==> src/rtl/button_cond_pkg.sv <==
// button_cond_pkg: FSM state encodings and 24 MHz timing defaults
// shared by the push-button workshop blocks.
package button_cond_pkg;

   localparam logic [1:0] ST_IDLE      = 2'd0;
   localparam logic [1:0] ST_DEB_PRESS = 2'd1;
   localparam logic [1:0] ST_HELD      = 2'd2;
   localparam logic [1:0] ST_DEB_REL   = 2'd3;

   typedef enum logic [1:0] {
      S_IDLE      = ST_IDLE,
      S_DEB_PRESS = ST_DEB_PRESS,
      S_HELD      = ST_HELD,
      S_DEB_REL   = ST_DEB_REL
   } btn_state_t;

   localparam int unsigned CLK_HZ = 24_000_000;
   // 10 ms debounce window and 1 s long-press hold
   localparam int unsigned DEF_DEBOUNCE_CYCLES = CLK_HZ / 100;
   localparam int unsigned DEF_LONG_CYCLES     = CLK_HZ;

endpackage

==> src/rtl/sync_2ff.sv <==
// sync_2ff: two-flop synchroniser for an asynchronous input pin.
// Ports: i_clk, i_rst_n (async low), i_d (async in), o_q (synchronised).
module sync_2ff (
   input  logic i_clk,
   input  logic i_rst_n,
   input  logic i_d,
   output logic o_q
);

   logic r_meta;
   logic r_q;

   always_ff @(posedge i_clk or negedge i_rst_n) begin
      if (!i_rst_n) begin
         r_meta <= 1'b0;
         r_q    <= 1'b0;
      end else begin
         r_meta <= i_d;
         r_q    <= r_meta;
      end
   end

   assign o_q = r_q;

endmodule

==> src/rtl/button_cond.sv <==
// button_cond: debounced push-button with press/release/long-press pulses.
// Ports: i_clk, i_rst_n (async low), i_btn (raw pin), o_level (debounced),
// o_press/o_release/o_long (one-cycle pulses).
// Option: define BUTTON_COND_LONG_PRESS_EN to build the long-press counter.
module button_cond
   import button_cond_pkg::*;
#(
   parameter int unsigned P_DEBOUNCE_CYCLES = DEF_DEBOUNCE_CYCLES,
   parameter int unsigned P_LONG_CYCLES     = DEF_LONG_CYCLES,
   parameter bit          P_ACTIVE_LOW      = 1'b0
) (
   input  logic i_clk,
   input  logic i_rst_n,
   input  logic i_btn,
   output logic o_level,
   output logic o_press,
   output logic o_release,
   output logic o_long
);

   if (P_DEBOUNCE_CYCLES < 1 || P_LONG_CYCLES < 1) begin : g_cfg_err
      $error("button_cond: cycle parameters must be >= 1");
   end

   localparam int DW = $clog2(P_DEBOUNCE_CYCLES + 1);
   localparam logic [DW-1:0] DEB_LAST = DW'(P_DEBOUNCE_CYCLES - 1);

   logic       w_raw;
   logic       w_s_btn;
   logic       w_rel_side;
   logic       w_new_lvl;
   logic       w_acc;

   btn_state_t    r_state;
   logic [DW-1:0] r_deb_cnt;
   logic          r_level;
   logic          r_press;
   logic          r_release;

   assign w_raw = P_ACTIVE_LOW ? ~i_btn : i_btn;

   sync_2ff u_sync (
      .i_clk   (i_clk),
      .i_rst_n (i_rst_n),
      .i_d     (w_raw),
      .o_q     (w_s_btn)
   );

   // The cycle that first sees the new level in IDLE/HELD counts as
   // sample one, so r_deb_cnt holds samples already seen and the
   // P-th consecutive sample is accepted when it equals P-1.
   assign w_rel_side = (r_state == S_HELD) || (r_state == S_DEB_REL);
   assign w_new_lvl  = w_s_btn ^ w_rel_side;
   assign w_acc      = w_new_lvl && (r_deb_cnt == DEB_LAST);

   always_ff @(posedge i_clk or negedge i_rst_n) begin
      if (!i_rst_n) begin
         r_state   <= S_IDLE;
         r_deb_cnt <= '0;
         r_level   <= 1'b0;
         r_press   <= 1'b0;
         r_release <= 1'b0;
      end else begin
         r_press   <= 1'b0;
         r_release <= 1'b0;
         unique case (r_state)
            S_IDLE, S_DEB_PRESS: begin
               if (!w_s_btn) begin
                  r_state   <= S_IDLE;
                  r_deb_cnt <= '0;
               end else if (w_acc) begin
                  r_state   <= S_HELD;
                  r_deb_cnt <= '0;
                  r_level   <= 1'b1;
                  r_press   <= 1'b1;
               end else begin
                  r_state   <= S_DEB_PRESS;
                  r_deb_cnt <= r_deb_cnt + DW'(1);
               end
            end
            S_HELD, S_DEB_REL: begin
               if (w_s_btn) begin
                  r_state   <= S_HELD;
                  r_deb_cnt <= '0;
               end else if (w_acc) begin
                  r_state   <= S_IDLE;
                  r_deb_cnt <= '0;
                  r_level   <= 1'b0;
                  r_release <= 1'b1;
               end else begin
                  r_state   <= S_DEB_REL;
                  r_deb_cnt <= r_deb_cnt + DW'(1);
               end
            end
            default: begin
               r_state   <= S_IDLE;
               r_deb_cnt <= '0;
            end
         endcase
      end
   end

   assign o_level   = r_level;
   assign o_press   = r_press;
   assign o_release = r_release;

`ifdef BUTTON_COND_LONG_PRESS_EN
   localparam int LW = $clog2(P_LONG_CYCLES + 1);
   localparam logic [LW-1:0] LONG_LAST = LW'(P_LONG_CYCLES - 1);
   localparam logic [LW-1:0] LONG_MAX  = LW'(P_LONG_CYCLES);

   logic [LW-1:0] r_long_cnt;
   logic          r_long;

   // Counts while pressed (glitches included), saturates at P so the
   // pulse fires once; an accepted release clears it before it fires.
   always_ff @(posedge i_clk or negedge i_rst_n) begin
      if (!i_rst_n) begin
         r_long_cnt <= '0;
         r_long     <= 1'b0;
      end else begin
         r_long <= 1'b0;
         if (!w_rel_side || w_acc) begin
            r_long_cnt <= '0;
         end else if (r_long_cnt != LONG_MAX) begin
            r_long_cnt <= r_long_cnt + LW'(1);
            r_long     <= (r_long_cnt == LONG_LAST);
         end
      end
   end

   assign o_long = r_long;
`else
   assign o_long = 1'b0;
`endif

endmodule

==> config.mk <==
export PLATFORM = asap7
export DESIGN_NAME = button_cond
export DESIGN_NICKNAME = d
export VERILOG_FILES = /design/src/rtl/button_cond_pkg.sv /design/src/rtl/sync_2ff.sv /design/src/rtl/button_cond.sv
export SDC_FILE = /design/constraint.sdc
export NUM_CORES = 1
export LEC_CHECK = 0
export ABC_AREA = 0
export CAP_MARGIN = 5
export CORE_MARGIN = 1.5
export CORE_UTILIZATION = 61
export CORNER = BC
export CTS_BUF_LIST = BUFx4_ASAP7_75t_R BUFx8_ASAP7_75t_R BUFx16f_ASAP7_75t_R
export DETAILED_ROUTE_END_ITERATION = 10
export DONT_BUFFER_PORTS = 1
export HOLD_SLACK_MARGIN = 2.0
export PLACE_DENSITY_LB_ADDON = 0.15
export SYNTH_ARGS = -nofsm -noshare
export SYNTH_HDL_FRONTEND = slang
export SYNTH_HIERARCHICAL = 1
export SYNTH_MINIMUM_KEEP_SIZE = 0
export SYNTH_SLANG_ARGS = --single-unit
==> constraint.sdc <==
# times in ps, capacitances in fF
create_clock -name i_clk -period 230 [get_ports i_clk]
set_clock_uncertainty 5 [all_clocks]
set_input_delay 11.5 -clock i_clk [delete_from_list [all_inputs] [get_ports i_clk]]
set_output_delay 11.5 -clock i_clk [all_outputs]
set_load 2 [all_outputs]
Word-level counts from Yosys, hierarchy flattened
Cells that the tools add are included.
W data, S select, Z words.
- equality and inequality tests: 8
- reductions and logical operators: 6
- bitwise gates (word level): 1
- mux-type cells: 19
- add/subtract/negate cells: 1
- operator list (kind ; number):
    $mux W18 ; 3
    $pmux W18 S2 ; 1
    $add A18 B1 Y18 const B ; 1
    $eq A18 B18 Y1 const B ; 1
    $mux W1 ; 9
    $mux W2 ; 4
    $ne A2 B2 Y1 const B ; 3
    $eq A2 B2 Y1 const B ; 2
    $pmux W2 S2 ; 1
    $reduce_and A4 Y1 ; 1
    $reduce_or A2 Y1 ; 2
    $eq A2 B1 Y1 const B ; 1
    $logic_not A2 Y1 ; 1
    $ne A2 B1 Y1 const B ; 1
    $pmux W1 S2 ; 1
    $logic_and A1 B1 Y1 ; 1
    $logic_or A1 B1 Y1 ; 1
    $xor A1 B1 Y1 ; 1
- output and inout bits: 4
- register bits after elaboration: 25
- bits of input ports: 3
- logic and storage cells: 42

Logic depth before layout (Yosys ltp)
Gate-level depths: netlist of run 1.
- word-level depth: 7
- gate-level depth with buffers: 5
- depth with buffers taken out: 4

Hierarchy
Netlist of run 1, hierarchy kept.
- modules (own cells, without submodules) (module ; seq. area each (um^2) ; instances ; cells each ; area each (um^2)):
    button_cond ; 8.340 ; 1 ; 102 ; 16.344
    sync_2ff ; 0.758 ; 1 ; 5 ; 0.948

Least setup slack after synthesis of run 1
No wires, ideal clock.
- kind: register -> register
- from: register r_deb_cnt[0]
- to: register r_level (netlist: o_level)
- required time: 219.1 ps
- period minus slack after synthesis: 206.8 ps
- arrival: 195.8 ps
- slack: 23.2 ps
- buffers on the path: 0
- cell stages (with the launch flop): 5
- cells stage by stage: DFFASRHQNx1 OR4x2 OR4x2 OR5x1 OA211x2
- word-level cells in the longest chain between the ends: 4
- RTL lines (item ; RTL line ; source):
    start, declared ; button_cond.sv:35 ; logic [DW-1:0] r_deb_cnt;
    start signal, assigned ; button_cond.sv:78 ; r_deb_cnt <= r_deb_cnt + DW'(1);
    start signal, assigned ; button_cond.sv:92 ; r_deb_cnt <= r_deb_cnt + DW'(1);
    $eq A18 B18 Y1 (*) ; button_cond.sv:54 ; assign w_acc = w_new_lvl && (r_deb_cnt == DEB_LAST);
    $logic_and A1 B1 Y1 (*) ; button_cond.sv:54 ;
    $ne A2 B2 Y1 (no line) ; - ;
    $reduce_and A4 Y1 (no line) (*) ; - ;
    end signal, assigned ; button_cond.sv:60 ; r_level <= 1'b0;
    end signal, assigned ; button_cond.sv:74 ; r_level <= 1'b1;
    end signal, assigned ; button_cond.sv:88 ; r_level <= 1'b0;
    end, declared ; button_cond.sv:36 ; logic r_level;
Every way passes the cells marked *; elsewhere a longest branch is shown, timed or not.
A chain may end at the register's enable or synchronous reset.

Final worst setup path of run 1
- from: register r_deb_cnt[1]
- to: register r_deb_cnt[13]
- word-level cells in the longest chain between the ends: 5
- RTL lines (item ; RTL line ; source):
    branches (longest 2 deep; another with $add A18 B1 Y18) ; - ;
    $mux W18 (*) ; button_cond.sv:71, button_cond.sv:85 ;
    $mux W18 (on tied branches) ; button_cond.sv:82, button_cond.sv:68 ;
    $pmux W18 S2 (*) ; button_cond.sv:66 ; unique case (r_state)
Mark *: on every way between the ends.

==> metrics.txt, run 1 <==
outcome finished, final reports clean; placed insts 166; Die Y-Extent 8.324 um; Buffers & Inverters on Critical Path 0; final cycle utilization of the critical path 93.60%; proportion of layout cells with a drive suffix above 1 34.04%; clock buffer count from CTS 3; number of input and output port buffers inserted 0; number of max-cap violations 0; worst slew slack as a fraction of its limit 77.67%; total global routing overflow 0; PwrDens 9701 nW/um^2; Worst Setup Start Kind flop; total wire length after detailed routing 268 um; number of ports placed on the die boundary 7; largest net degree at the start of global routing 25; starting density of the core 63.70%; area enclosed by the die boundary 69.29 um^2; WP data required 262 ps; maximum ir drop on the vdd rail 4.928 mV; post-DR wirelength/cell 1.497 um; Hold Slack 10.85 ps; clock tree from TritonCTS built; count of placed standard cells in the final layout, fillers left out 179; post-detailed-route count of antenna-violating nets 0; classification of the worst-slack hold path in2reg; CTS sink cnt 24; final cell utilization of the core 74.92%; leakage power 8.806 nW; most numerous cell on the critical path OR4x2_ASAP7_75t_R; Synthesis Warnings 33; Final Critical Period 215.3 ps; total negative slack 0 ps; highest-count cells in the layout ignoring fill and taps 24 x DFFASRHQNx1_ASAP7_75t_R, 24 x TIEHIx1_ASAP7_75t_R, 10 x INVx1_ASAP7_75t_R, 9 x AND3x1_ASAP7_75t_R, 9 x BUFx2_ASAP7_75t_R; path type of the worst setup path reg2reg; standard-cell row count 19; Die X 8.324 um; global-route wire length before repair 468 um; nets 145; Longest Clk Path Bufs 2; area of the mapped netlist 17.29 um^2; Overall Global Routing Usage 5.204%; Top delay family on crit path simple AND/OR/NAND/NOR gates; Critical Path Fanout Max 17; layout-stage area growth over the synthesis result 17.62%; average size of a mapped cell 0.1616 um^2; slowest cell on the critical path DFFASRHQNx1_ASAP7_75t_R; flip-flop and latch count after synthesis 24; prevailing post-synth register cell DFFASRHQNx1_ASAP7_75t_R; Root Buffer Master BUFx4_ASAP7_75t_R; Final Hold Fails 0; Crit path largest cell delay 54 ps; transition time of the tightest slew-check pin 71.45 ps; DRT Pass-1 Iters 2; Data arrival, critical path 247 ps; Critical Path, Cell by Cell OR4x2, OR4x2, OA31x2, OA211x2; worst slack at placement 21.70 ps; part of the Yosys area used for sequential elements 52.61%; Final Worst Setup Slack 14.72 ps; number of library cell types mapped by synthesis 27; final-report max-slew violation count 0; Max Clk Rate 4645 MHz; DRC 0; CTS H-tree depth 1; later-pin clock latency in the skew report 40 ps; CORE AREA 27.15 um^2; routed vias 1,107; n_diodes 0; unrepaired setup endpoints after global routing no; post-detailed-placement half-perimeter wirelength 196.8 um; Worst setup EP type flop; placer congestion estimate 0.4795; clock-pin slew of the registers on the worst-case setup and hold paths 19 ps; Post-synth ARST share 100.0%; Mapped Cells 107; vias in the first global route 1,044; number of endpoints failing setup at the final stage 0; number of DRC markers after the initial detailed-route iteration 46; number of vias per cell 6.184
## path summary, 6_finish.rpt
kind                            cells after the start          start            end  slack (ps)
worst max-delay path                                4   r_deb_cnt[1]  r_deb_cnt[13]          15
worst max register to register                      4   r_deb_cnt[1]  r_deb_cnt[13]          15
worst min-delay path                                5          i_btn  u_sync/r_meta          11
max in group asynchronous                           4        i_rst_n  r_deb_cnt[15]         195
min in group asynchronous                           4        i_rst_n     r_state[1]          11
worst min register to register                      1  u_sync/r_meta     u_sync/o_q          30
## cell usage after synthesis, drive strengths merged, types with 3 or more instances
master | instances | area (um^2)
OA21 | 3 | 0.3062
OA211 | 6 | 0.6998
XOR2 | 3 | 0.4811
OAI21 | 8 | 0.9331
INV | 12 | 0.5832
OR4 | 10 | 1.108
NAND2 | 4 | 0.3499
BUF | 3 | 0.2333
DFFASRHQN | 24 | 9.098
OR2 | 3 | 0.3208
AND3 | 9 | 0.7873
OR3 | 4 | 0.3937
AND2 | 5 | 0.4374
## registers in the layout (all words and copies together), names as in the netlist
signal	flops
r_deb_cnt	18
u_sync/r_meta	1
o_press	1
r_state	1
o_release	1
u_sync/o_q	1
o_level	1
## worst register-to-register path: stages (launching register included)
cell and delay, ps:
DFFASRHQNx1_ASAP7_75t_R 54, OR4x2_ASAP7_75t_R 37, OR4x2_ASAP7_75t_R 42, OA31x2_ASAP7_75t_R 34, OA211x2_ASAP7_75t_R 41
## per-stage QoR
stage,instance area (um^2),total power (W)
after detailed placement,19.30,0.0001110
final,20.34,0.0001973
after CTS,20.34,0.0001975
after global routing,20.34,0.0002041
after floorplan,18.25,0.0001102
after global placement,19.30,0.0001106
## what timing repair did
action | CTS | global route
hold buffers | 9 | 0
setup buffers | 0 | 0
endpoints found under the hold margin | 25 | 0
resized for setup | 0 | 0
## cells by family (layout without fill, tap and decap cells)
logic type / count (synthesis) / in the layout / synth area share [%]
buffers and inverters: 15 / 27 / 4.722
AOI/OAI and AO/OA: 20 / 20 / 14.33
DFF: 24 / 24 / 52.61
xor gates and xnor gates: 5 / 5 / 4.637
other: 3 / 25 / 0.7589
and+or+nand+nor: 40 / 40 / 22.93
## power by group
part	internal, W	switching (W)	leakage [nW]
registers	0.0000927	0.00000241	2.45
clock network	0.0000339	0.0000488	0.277
logic	0.00000768	0.0000119	6.08
## area by class of cell
type,instances,area (um^2)
sequential,24,9.098
fill,140,6.809
multi-input combinational,65,7.246
tie,25,1.094
tap,38,1.108
inverter,12,0.5832
clock buffer,3,0.3062
clock inverter,1,0.07290
timing repair buffer,11,0.8311
## routing by layer
layer | track usage [%] | routed length (um)
M2 | 11.70 | 96
M3 | 10.70 | 146
M4 | 1.381 | 20
M5 | 1.465 | 4
M6 | 0 | 0
M7 | 0 | 0
(Power assumes the default switching activity.)
==> inputs of run 2 (changes only) <==
--- a/config.mk
+++ b/config.mk
@@ -7,7 +7,7 @@
 export LEC_CHECK = 0
 export ABC_AREA = 0
 export CAP_MARGIN = 5
-export CORE_MARGIN = 1.5
+export CORE_MARGIN = 1
 export CORE_UTILIZATION = 61
 export CORNER = BC
 export CTS_BUF_LIST = BUFx4_ASAP7_75t_R BUFx8_ASAP7_75t_R BUFx16f_ASAP7_75t_R
==> metrics.txt, run 2 (synthesized netlist as in run 1, its figures left out) <==
outcome finished, final reports clean; maximum ir drop on the vdd rail 5.599 mV; register containing the most flip-flops in the final layout r_deb_cnt; Final Critical Period 215.0 ps; number of DRC markers after the initial detailed-route iteration 32; area enclosed by the die boundary 53.64 um^2; DRT Pass-1 Iters 2; CTS H-tree depth 1; worst setup path endpoint r_deb_cnt[12]; number of ports placed on the die boundary 7; n_diodes 0; first element of the critical path r_deb_cnt[1]; clock buffer count from CTS 3; clock tree from TritonCTS built; post-detailed-route count of antenna-violating nets 0; leakage power 8.806 nW; Worst Setup Start Kind flop; final-report max-slew violation count 0; worst slew slack as a fraction of its limit 76.96%; final cell area excluding filler cells 20.34 um^2; number of max-cap violations 0; worst reg-to-reg setup slack 15 ps; standard-cell row count 19; final cell utilization of the core 74.92%; PwrDens 9726 nW/um^2; Post-CTS Setup Inserts 0; number of flip-flops under the largest register name 18; path type of the worst setup path reg2reg; total global routing overflow 0; post-DR wirelength/cell 1.458 um; number of buffers inserted by hold repair at cts 9; Root Buffer Master BUFx4_ASAP7_75t_R; placer congestion estimate 0.4753; Die Y-Extent 7.324 um; unrepaired setup endpoints after global routing no; final cycle utilization of the critical path 93.49%; classification of the worst-slack hold path in2async; global-route wire length before repair 447 um; clock-pin slew of the registers on the worst-case setup and hold paths 20 ps; Data arrival, critical path 247 ps; placed insts 166; Longest Clk Path Bufs 2; later-pin clock latency in the skew report 41 ps; relative contribution of combinational cells to total power 9.8%; Die X 7.324 um; count of placed standard cells in the final layout, fillers left out 179; transition time of the tightest slew-check pin 73.71 ps; vias in the first global route 1,031; layout-stage area growth over the synthesis result 17.62%; routed vias 1,088; R2R Path End r_deb_cnt[12]; switching share of power 32.19%; depth of the most critical reg-to-reg path 4; post-detailed-placement half-perimeter wirelength 191.8 um; part of the total power dissipated in the clock network 42.2%; part of the power in registers 48.0%; Switching Power 0.00006367 W; starting density of the core 63.70%; nets 145; proportion of layout cells with a drive suffix above 1 34.04%; Critical Path Fanout Max 17; total negative slack 0 ps; Final Hold Fails 0; Pint 0.0001341 W; total cell area at the placement stage 19.30 um^2; Hold Slack 7.412 ps; Worst setup EP type flop; total wire length after detailed routing 261 um; beginning of the worst register-to-register path r_deb_cnt[1]; highest-count cells in the layout ignoring fill and taps 24 x DFFASRHQNx1_ASAP7_75t_R, 24 x TIEHIx1_ASAP7_75t_R, 10 x INVx1_ASAP7_75t_R, 9 x AND3x1_ASAP7_75t_R, 9 x BUFx2_ASAP7_75t_R; WP data required 262 ps; number of vias per cell 6.078; CORE AREA 27.15 um^2; Overall Global Routing Usage 6.621%; largest net degree at the start of global routing 25; post-cts repair resize count 0; Max Clk Rate 4651 MHz; number of endpoints failing setup at the final stage 0; number of input and output port buffers inserted 0; CTS sink cnt 24; DRC 0
==> run 2: cell counts in the layout (fill, tap and decap cells not counted) <==
Identical to the previous run, type by type.
==> run 2: layer usage <==
| layer | share of wire, % | wire length [um] | GRT usage, % |
|---|---|---|---|
| M7 | 0 | 0 | 0 |
| M6 | 0 | 0 | 0 |
| M5 | 1.9 | 5 | 2.222 |
| M4 | 7.3 | 19 | 1.610 |
| M3 | 52 | 137 | 14.49 |
| M2 | 37 | 97 | 14.04 |
==> run 2: area by class of cell <==
cell class                      count  area [um^2]
Sequential cell                    24        9.098
Tie cell                           25        1.094
Timing Repair Buffer               11       0.8311
Clock buffer                        3       0.3062
Clock inverter                      1      0.07290
Multi-Input combinational cell     65        7.246
Fill cell                         133        6.809
Inverter                           12       0.5832
Tap cell                           38        1.108
==> run 2: how the worst min path moves through the flow <==
stage	startpoint	end	slack, ps	cells past startpoint
3_5_place_dp	i_rst_n	r_state[1]	-10	0
2_1_floorplan	i_rst_n	o_level	-10	0
6_report	i_rst_n	r_state[1]	7	4
5_1_grt	i_rst_n	r_state[1]	9	4
4_1_cts	i_rst_n	r_state[1]	9	4
3_3_place_gp	i_rst_n	u_sync/r_meta	-10	0
==> run 2: per-stage QoR <==
| stage | total power [W] | worst slack, ps |
|---|---|---|
| 2_1_floorplan | 0.0001102 | 23.24 |
| 5_1_grt | 0.0002028 | 11.71 |
| 4_1_cts | 0.0001977 | 18.12 |
| 6_report | 0.0001978 | 14.98 |
| 3_5_place_dp | 0.0001109 | 21.26 |
| 3_3_place_gp | 0.0001106 | 24.75 |
==> run 2: worst max-delay path, stage by stage, from the launching register on <==
cell	delay, ps
DFFASRHQNx1_ASAP7_75t_R	54
OR4x2_ASAP7_75t_R	36
OR4x2_ASAP7_75t_R	41
OA31x2_ASAP7_75t_R	33
OA211x2_ASAP7_75t_R	37
==> run 2: power groups by stage <==
| stage | clock [W] | sequential [W] | combinational [W] |
|---|---|---|---|
| 2_1_floorplan | 0 | 0.0000981 | 0.0000121 |
| 3_5_place_dp | 0 | 0.0000980 | 0.0000130 |
| 5_1_grt | 0.0000871 | 0.0000951 | 0.0000206 |
| 3_3_place_gp | 0 | 0.0000978 | 0.0000128 |
| 6_report | 0.0000834 | 0.0000950 | 0.0000195 |
| 4_1_cts | 0.0000834 | 0.0000951 | 0.0000192 |
==> inputs of run 3 (changes only) <==
--- a/config.mk
+++ b/config.mk
@@ -8,11 +8,12 @@
 export ABC_AREA = 0
 export CAP_MARGIN = 5
 export CORE_MARGIN = 1
-export CORE_UTILIZATION = 61
+export CORE_UTILIZATION = 28
 export CORNER = BC
 export CTS_BUF_LIST = BUFx4_ASAP7_75t_R BUFx8_ASAP7_75t_R BUFx16f_ASAP7_75t_R
 export DETAILED_ROUTE_END_ITERATION = 10
 export DONT_BUFFER_PORTS = 1
+export GPL_TIMING_DRIVEN = 0
 export HOLD_SLACK_MARGIN = 2.0
 export PLACE_DENSITY_LB_ADDON = 0.15
 export SYNTH_ARGS = -nofsm -noshare
==> metrics.txt, run 3 (synthesized netlist as in run 1, its figures left out) <==
highest-count cells in the layout ignoring fill and taps 24 x DFFASRHQNx1_ASAP7_75t_R, 24 x TIEHIx1_ASAP7_75t_R, 11 x BUFx2_ASAP7_75t_R, 10 x INVx1_ASAP7_75t_R, 9 x AND3x1_ASAP7_75t_R; proportion of layout cells with a drive suffix above 1 36.73%; PwrDens 10,030 nW/um^2; Critical Path Fanout Max 10; total wire length after detailed routing 283 um; part of the power in registers 44.2%; DRC 0; maximum ir drop on the vdd rail 3.965 mV; global-route wire length before repair 471 um; number of flip-flops under the largest register name 18; worst reg-to-reg setup slack 12 ps; layout-stage area growth over the synthesis result 24.11%; DRT Pass-1 Iters 2; final-report max-slew violation count 0; routed vias 1,117; Longest Clk Path Bufs 2; Worst setup EP type flop; area enclosed by the die boundary 97.18 um^2; n_diodes 0; Final Critical Period 218.1 ps; Final Hold Fails 0; number of vias per cell 5.502; later-pin clock latency in the skew report 40 ps; nets 151; number of max-cap violations 0; post-detailed-route count of antenna-violating nets 0; Root Buffer Master BUFx4_ASAP7_75t_R; post-DR wirelength/cell 1.394 um; beginning of the worst register-to-register path r_deb_cnt[1]; clock-pin slew of the registers on the worst-case setup and hold paths 19 ps; part of the total power dissipated in the clock network 45.5%; Die Y-Extent 9.858 um; final cycle utilization of the critical path 94.84%; relative contribution of combinational cells to total power 10.3%; total global routing overflow 0; clock tree from TritonCTS built; post-detailed-placement half-perimeter wirelength 199.5 um; post-cts repair resize count 0; path type of the worst setup path reg2reg; standard-cell row count 28; total cell area at the placement stage 19.89 um^2; Max Clk Rate 4585 MHz; transition time of the tightest slew-check pin 77.45 ps; depth of the most critical reg-to-reg path 5; vias in the first global route 962; Overall Global Routing Usage 3.818%; number of endpoints failing setup at the final stage 0; number of ports placed on the die boundary 7; CTS sink cnt 24; CORE AREA 59.19 um^2; largest net degree at the start of global routing 25; number of input and output port buffers inserted 0; placer congestion estimate 0.4827; Switching Power 0.00006177 W; CTS H-tree depth 1; final cell area excluding filler cells 21.46 um^2; Worst Setup Start Kind flop; Data arrival, critical path 250 ps; unrepaired setup endpoints after global routing no; outcome finished, final reports clean; worst slew slack as a fraction of its limit 75.80%; WP data required 262 ps; Die X 9.858 um; R2R Path End r_deb_cnt[5]; switching share of power 28.70%; register containing the most flip-flops in the final layout r_deb_cnt; post-route total power 0.0002152 W; number of DRC markers after the initial detailed-route iteration 10; leakage power 9.490 nW; total negative slack 0 ps; clock buffer count from CTS 3; classification of the worst-slack hold path in2async; starting density of the core 29.21%; Pint 0.0001534 W
-- run 3: cell count changes in the layout (fill, tap and decap cells not counted), sizes merged --
cell / delta
BUF: +7
INV: -1
-- run 3: worst max path at each step --
stage	from	endpoint	slack, ps	cells past startpoint
final	r_deb_cnt[1]	r_deb_cnt[5]	12	5
after floorplan	r_deb_cnt[0]	o_level	23	4
after global placement	r_deb_cnt[0]	r_deb_cnt[10]	7	5
after global routing	r_deb_cnt[1]	r_deb_cnt[8]	6	5
after detailed placement	r_deb_cnt[0]	r_deb_cnt[5]	6	5
after CTS	r_deb_cnt[0]	r_deb_cnt[10]	3	5
-- run 3: final cells by class --
class / instances / area, um^2
Clock buffer: 4 / 0.4811
Multi-Input combinational cell: 65 / 7.246
Inverter: 12 / 0.5832
Tap cell: 56 / 1.633
Tie cell: 25 / 1.094
Sequential cell: 24 / 9.098
Buffer: 3 / 0.2333
Fill cell: 296 / 37.73
Timing Repair Buffer: 14 / 1.094
-- run 3: power groups by stage --
| stage | Sequential [W] | Combinational [W] | Clock (W) |
|---|---|---|---|
| final | 0.0000951 | 0.0000221 | 0.0000980 |
| after detailed placement | 0.0000984 | 0.0000130 | 0 |
| after global routing | 0.0000952 | 0.0000238 | 0.000103 |
| after global placement | 0.0000983 | 0.0000129 | 0 |
| after CTS | 0.0000955 | 0.0000195 | 0.000101 |
| after floorplan | 0.0000981 | 0.0000121 | 0 |
-- run 3: repair_timing --
item                                    4_1_cts  5_1_grt
endpoints found under the hold margin        25        0
setup buffers                                 0        5
endpoints found under the setup margin        0        8
hold buffers                                  9        0
-- run 3: stage by stage --
stage / util (%) / instances / setup WS [ps] / hold slack (ps)
global placement: 33.60 / 185 / 6.830 / -9.898
global route: 36.26 / 203 / 5.669 / 10.93
finish: 36.26 / 203 / 11.88 / 8.433
floorplan: - / 129 / 23.24 / -10.40
detailed placement: 33.60 / 185 / 5.900 / -9.780
CTS: 35.52 / 198 / 3.381 / 10.13
-- run 3: worst max-delay path: stages (launching register included) --
cell and delay (ps):
DFFASRHQNx1_ASAP7_75t_R 53, OR4x2_ASAP7_75t_R 40, OR4x2_ASAP7_75t_R 42, OA31x2_ASAP7_75t_R 28, BUFx3_ASAP7_75t_R 23, AND2x2_ASAP7_75t_R 18
-- run 3: metal layers --
layer  up-vias  wire, um  global-route usage [%]
M7           -         0                       0
M6           0         0                       0
M5           0         5                  0.9107
M4           5        16                   1.498
M3          35       135                   7.138
M2         652       125                   9.091
M1         425         -                       -
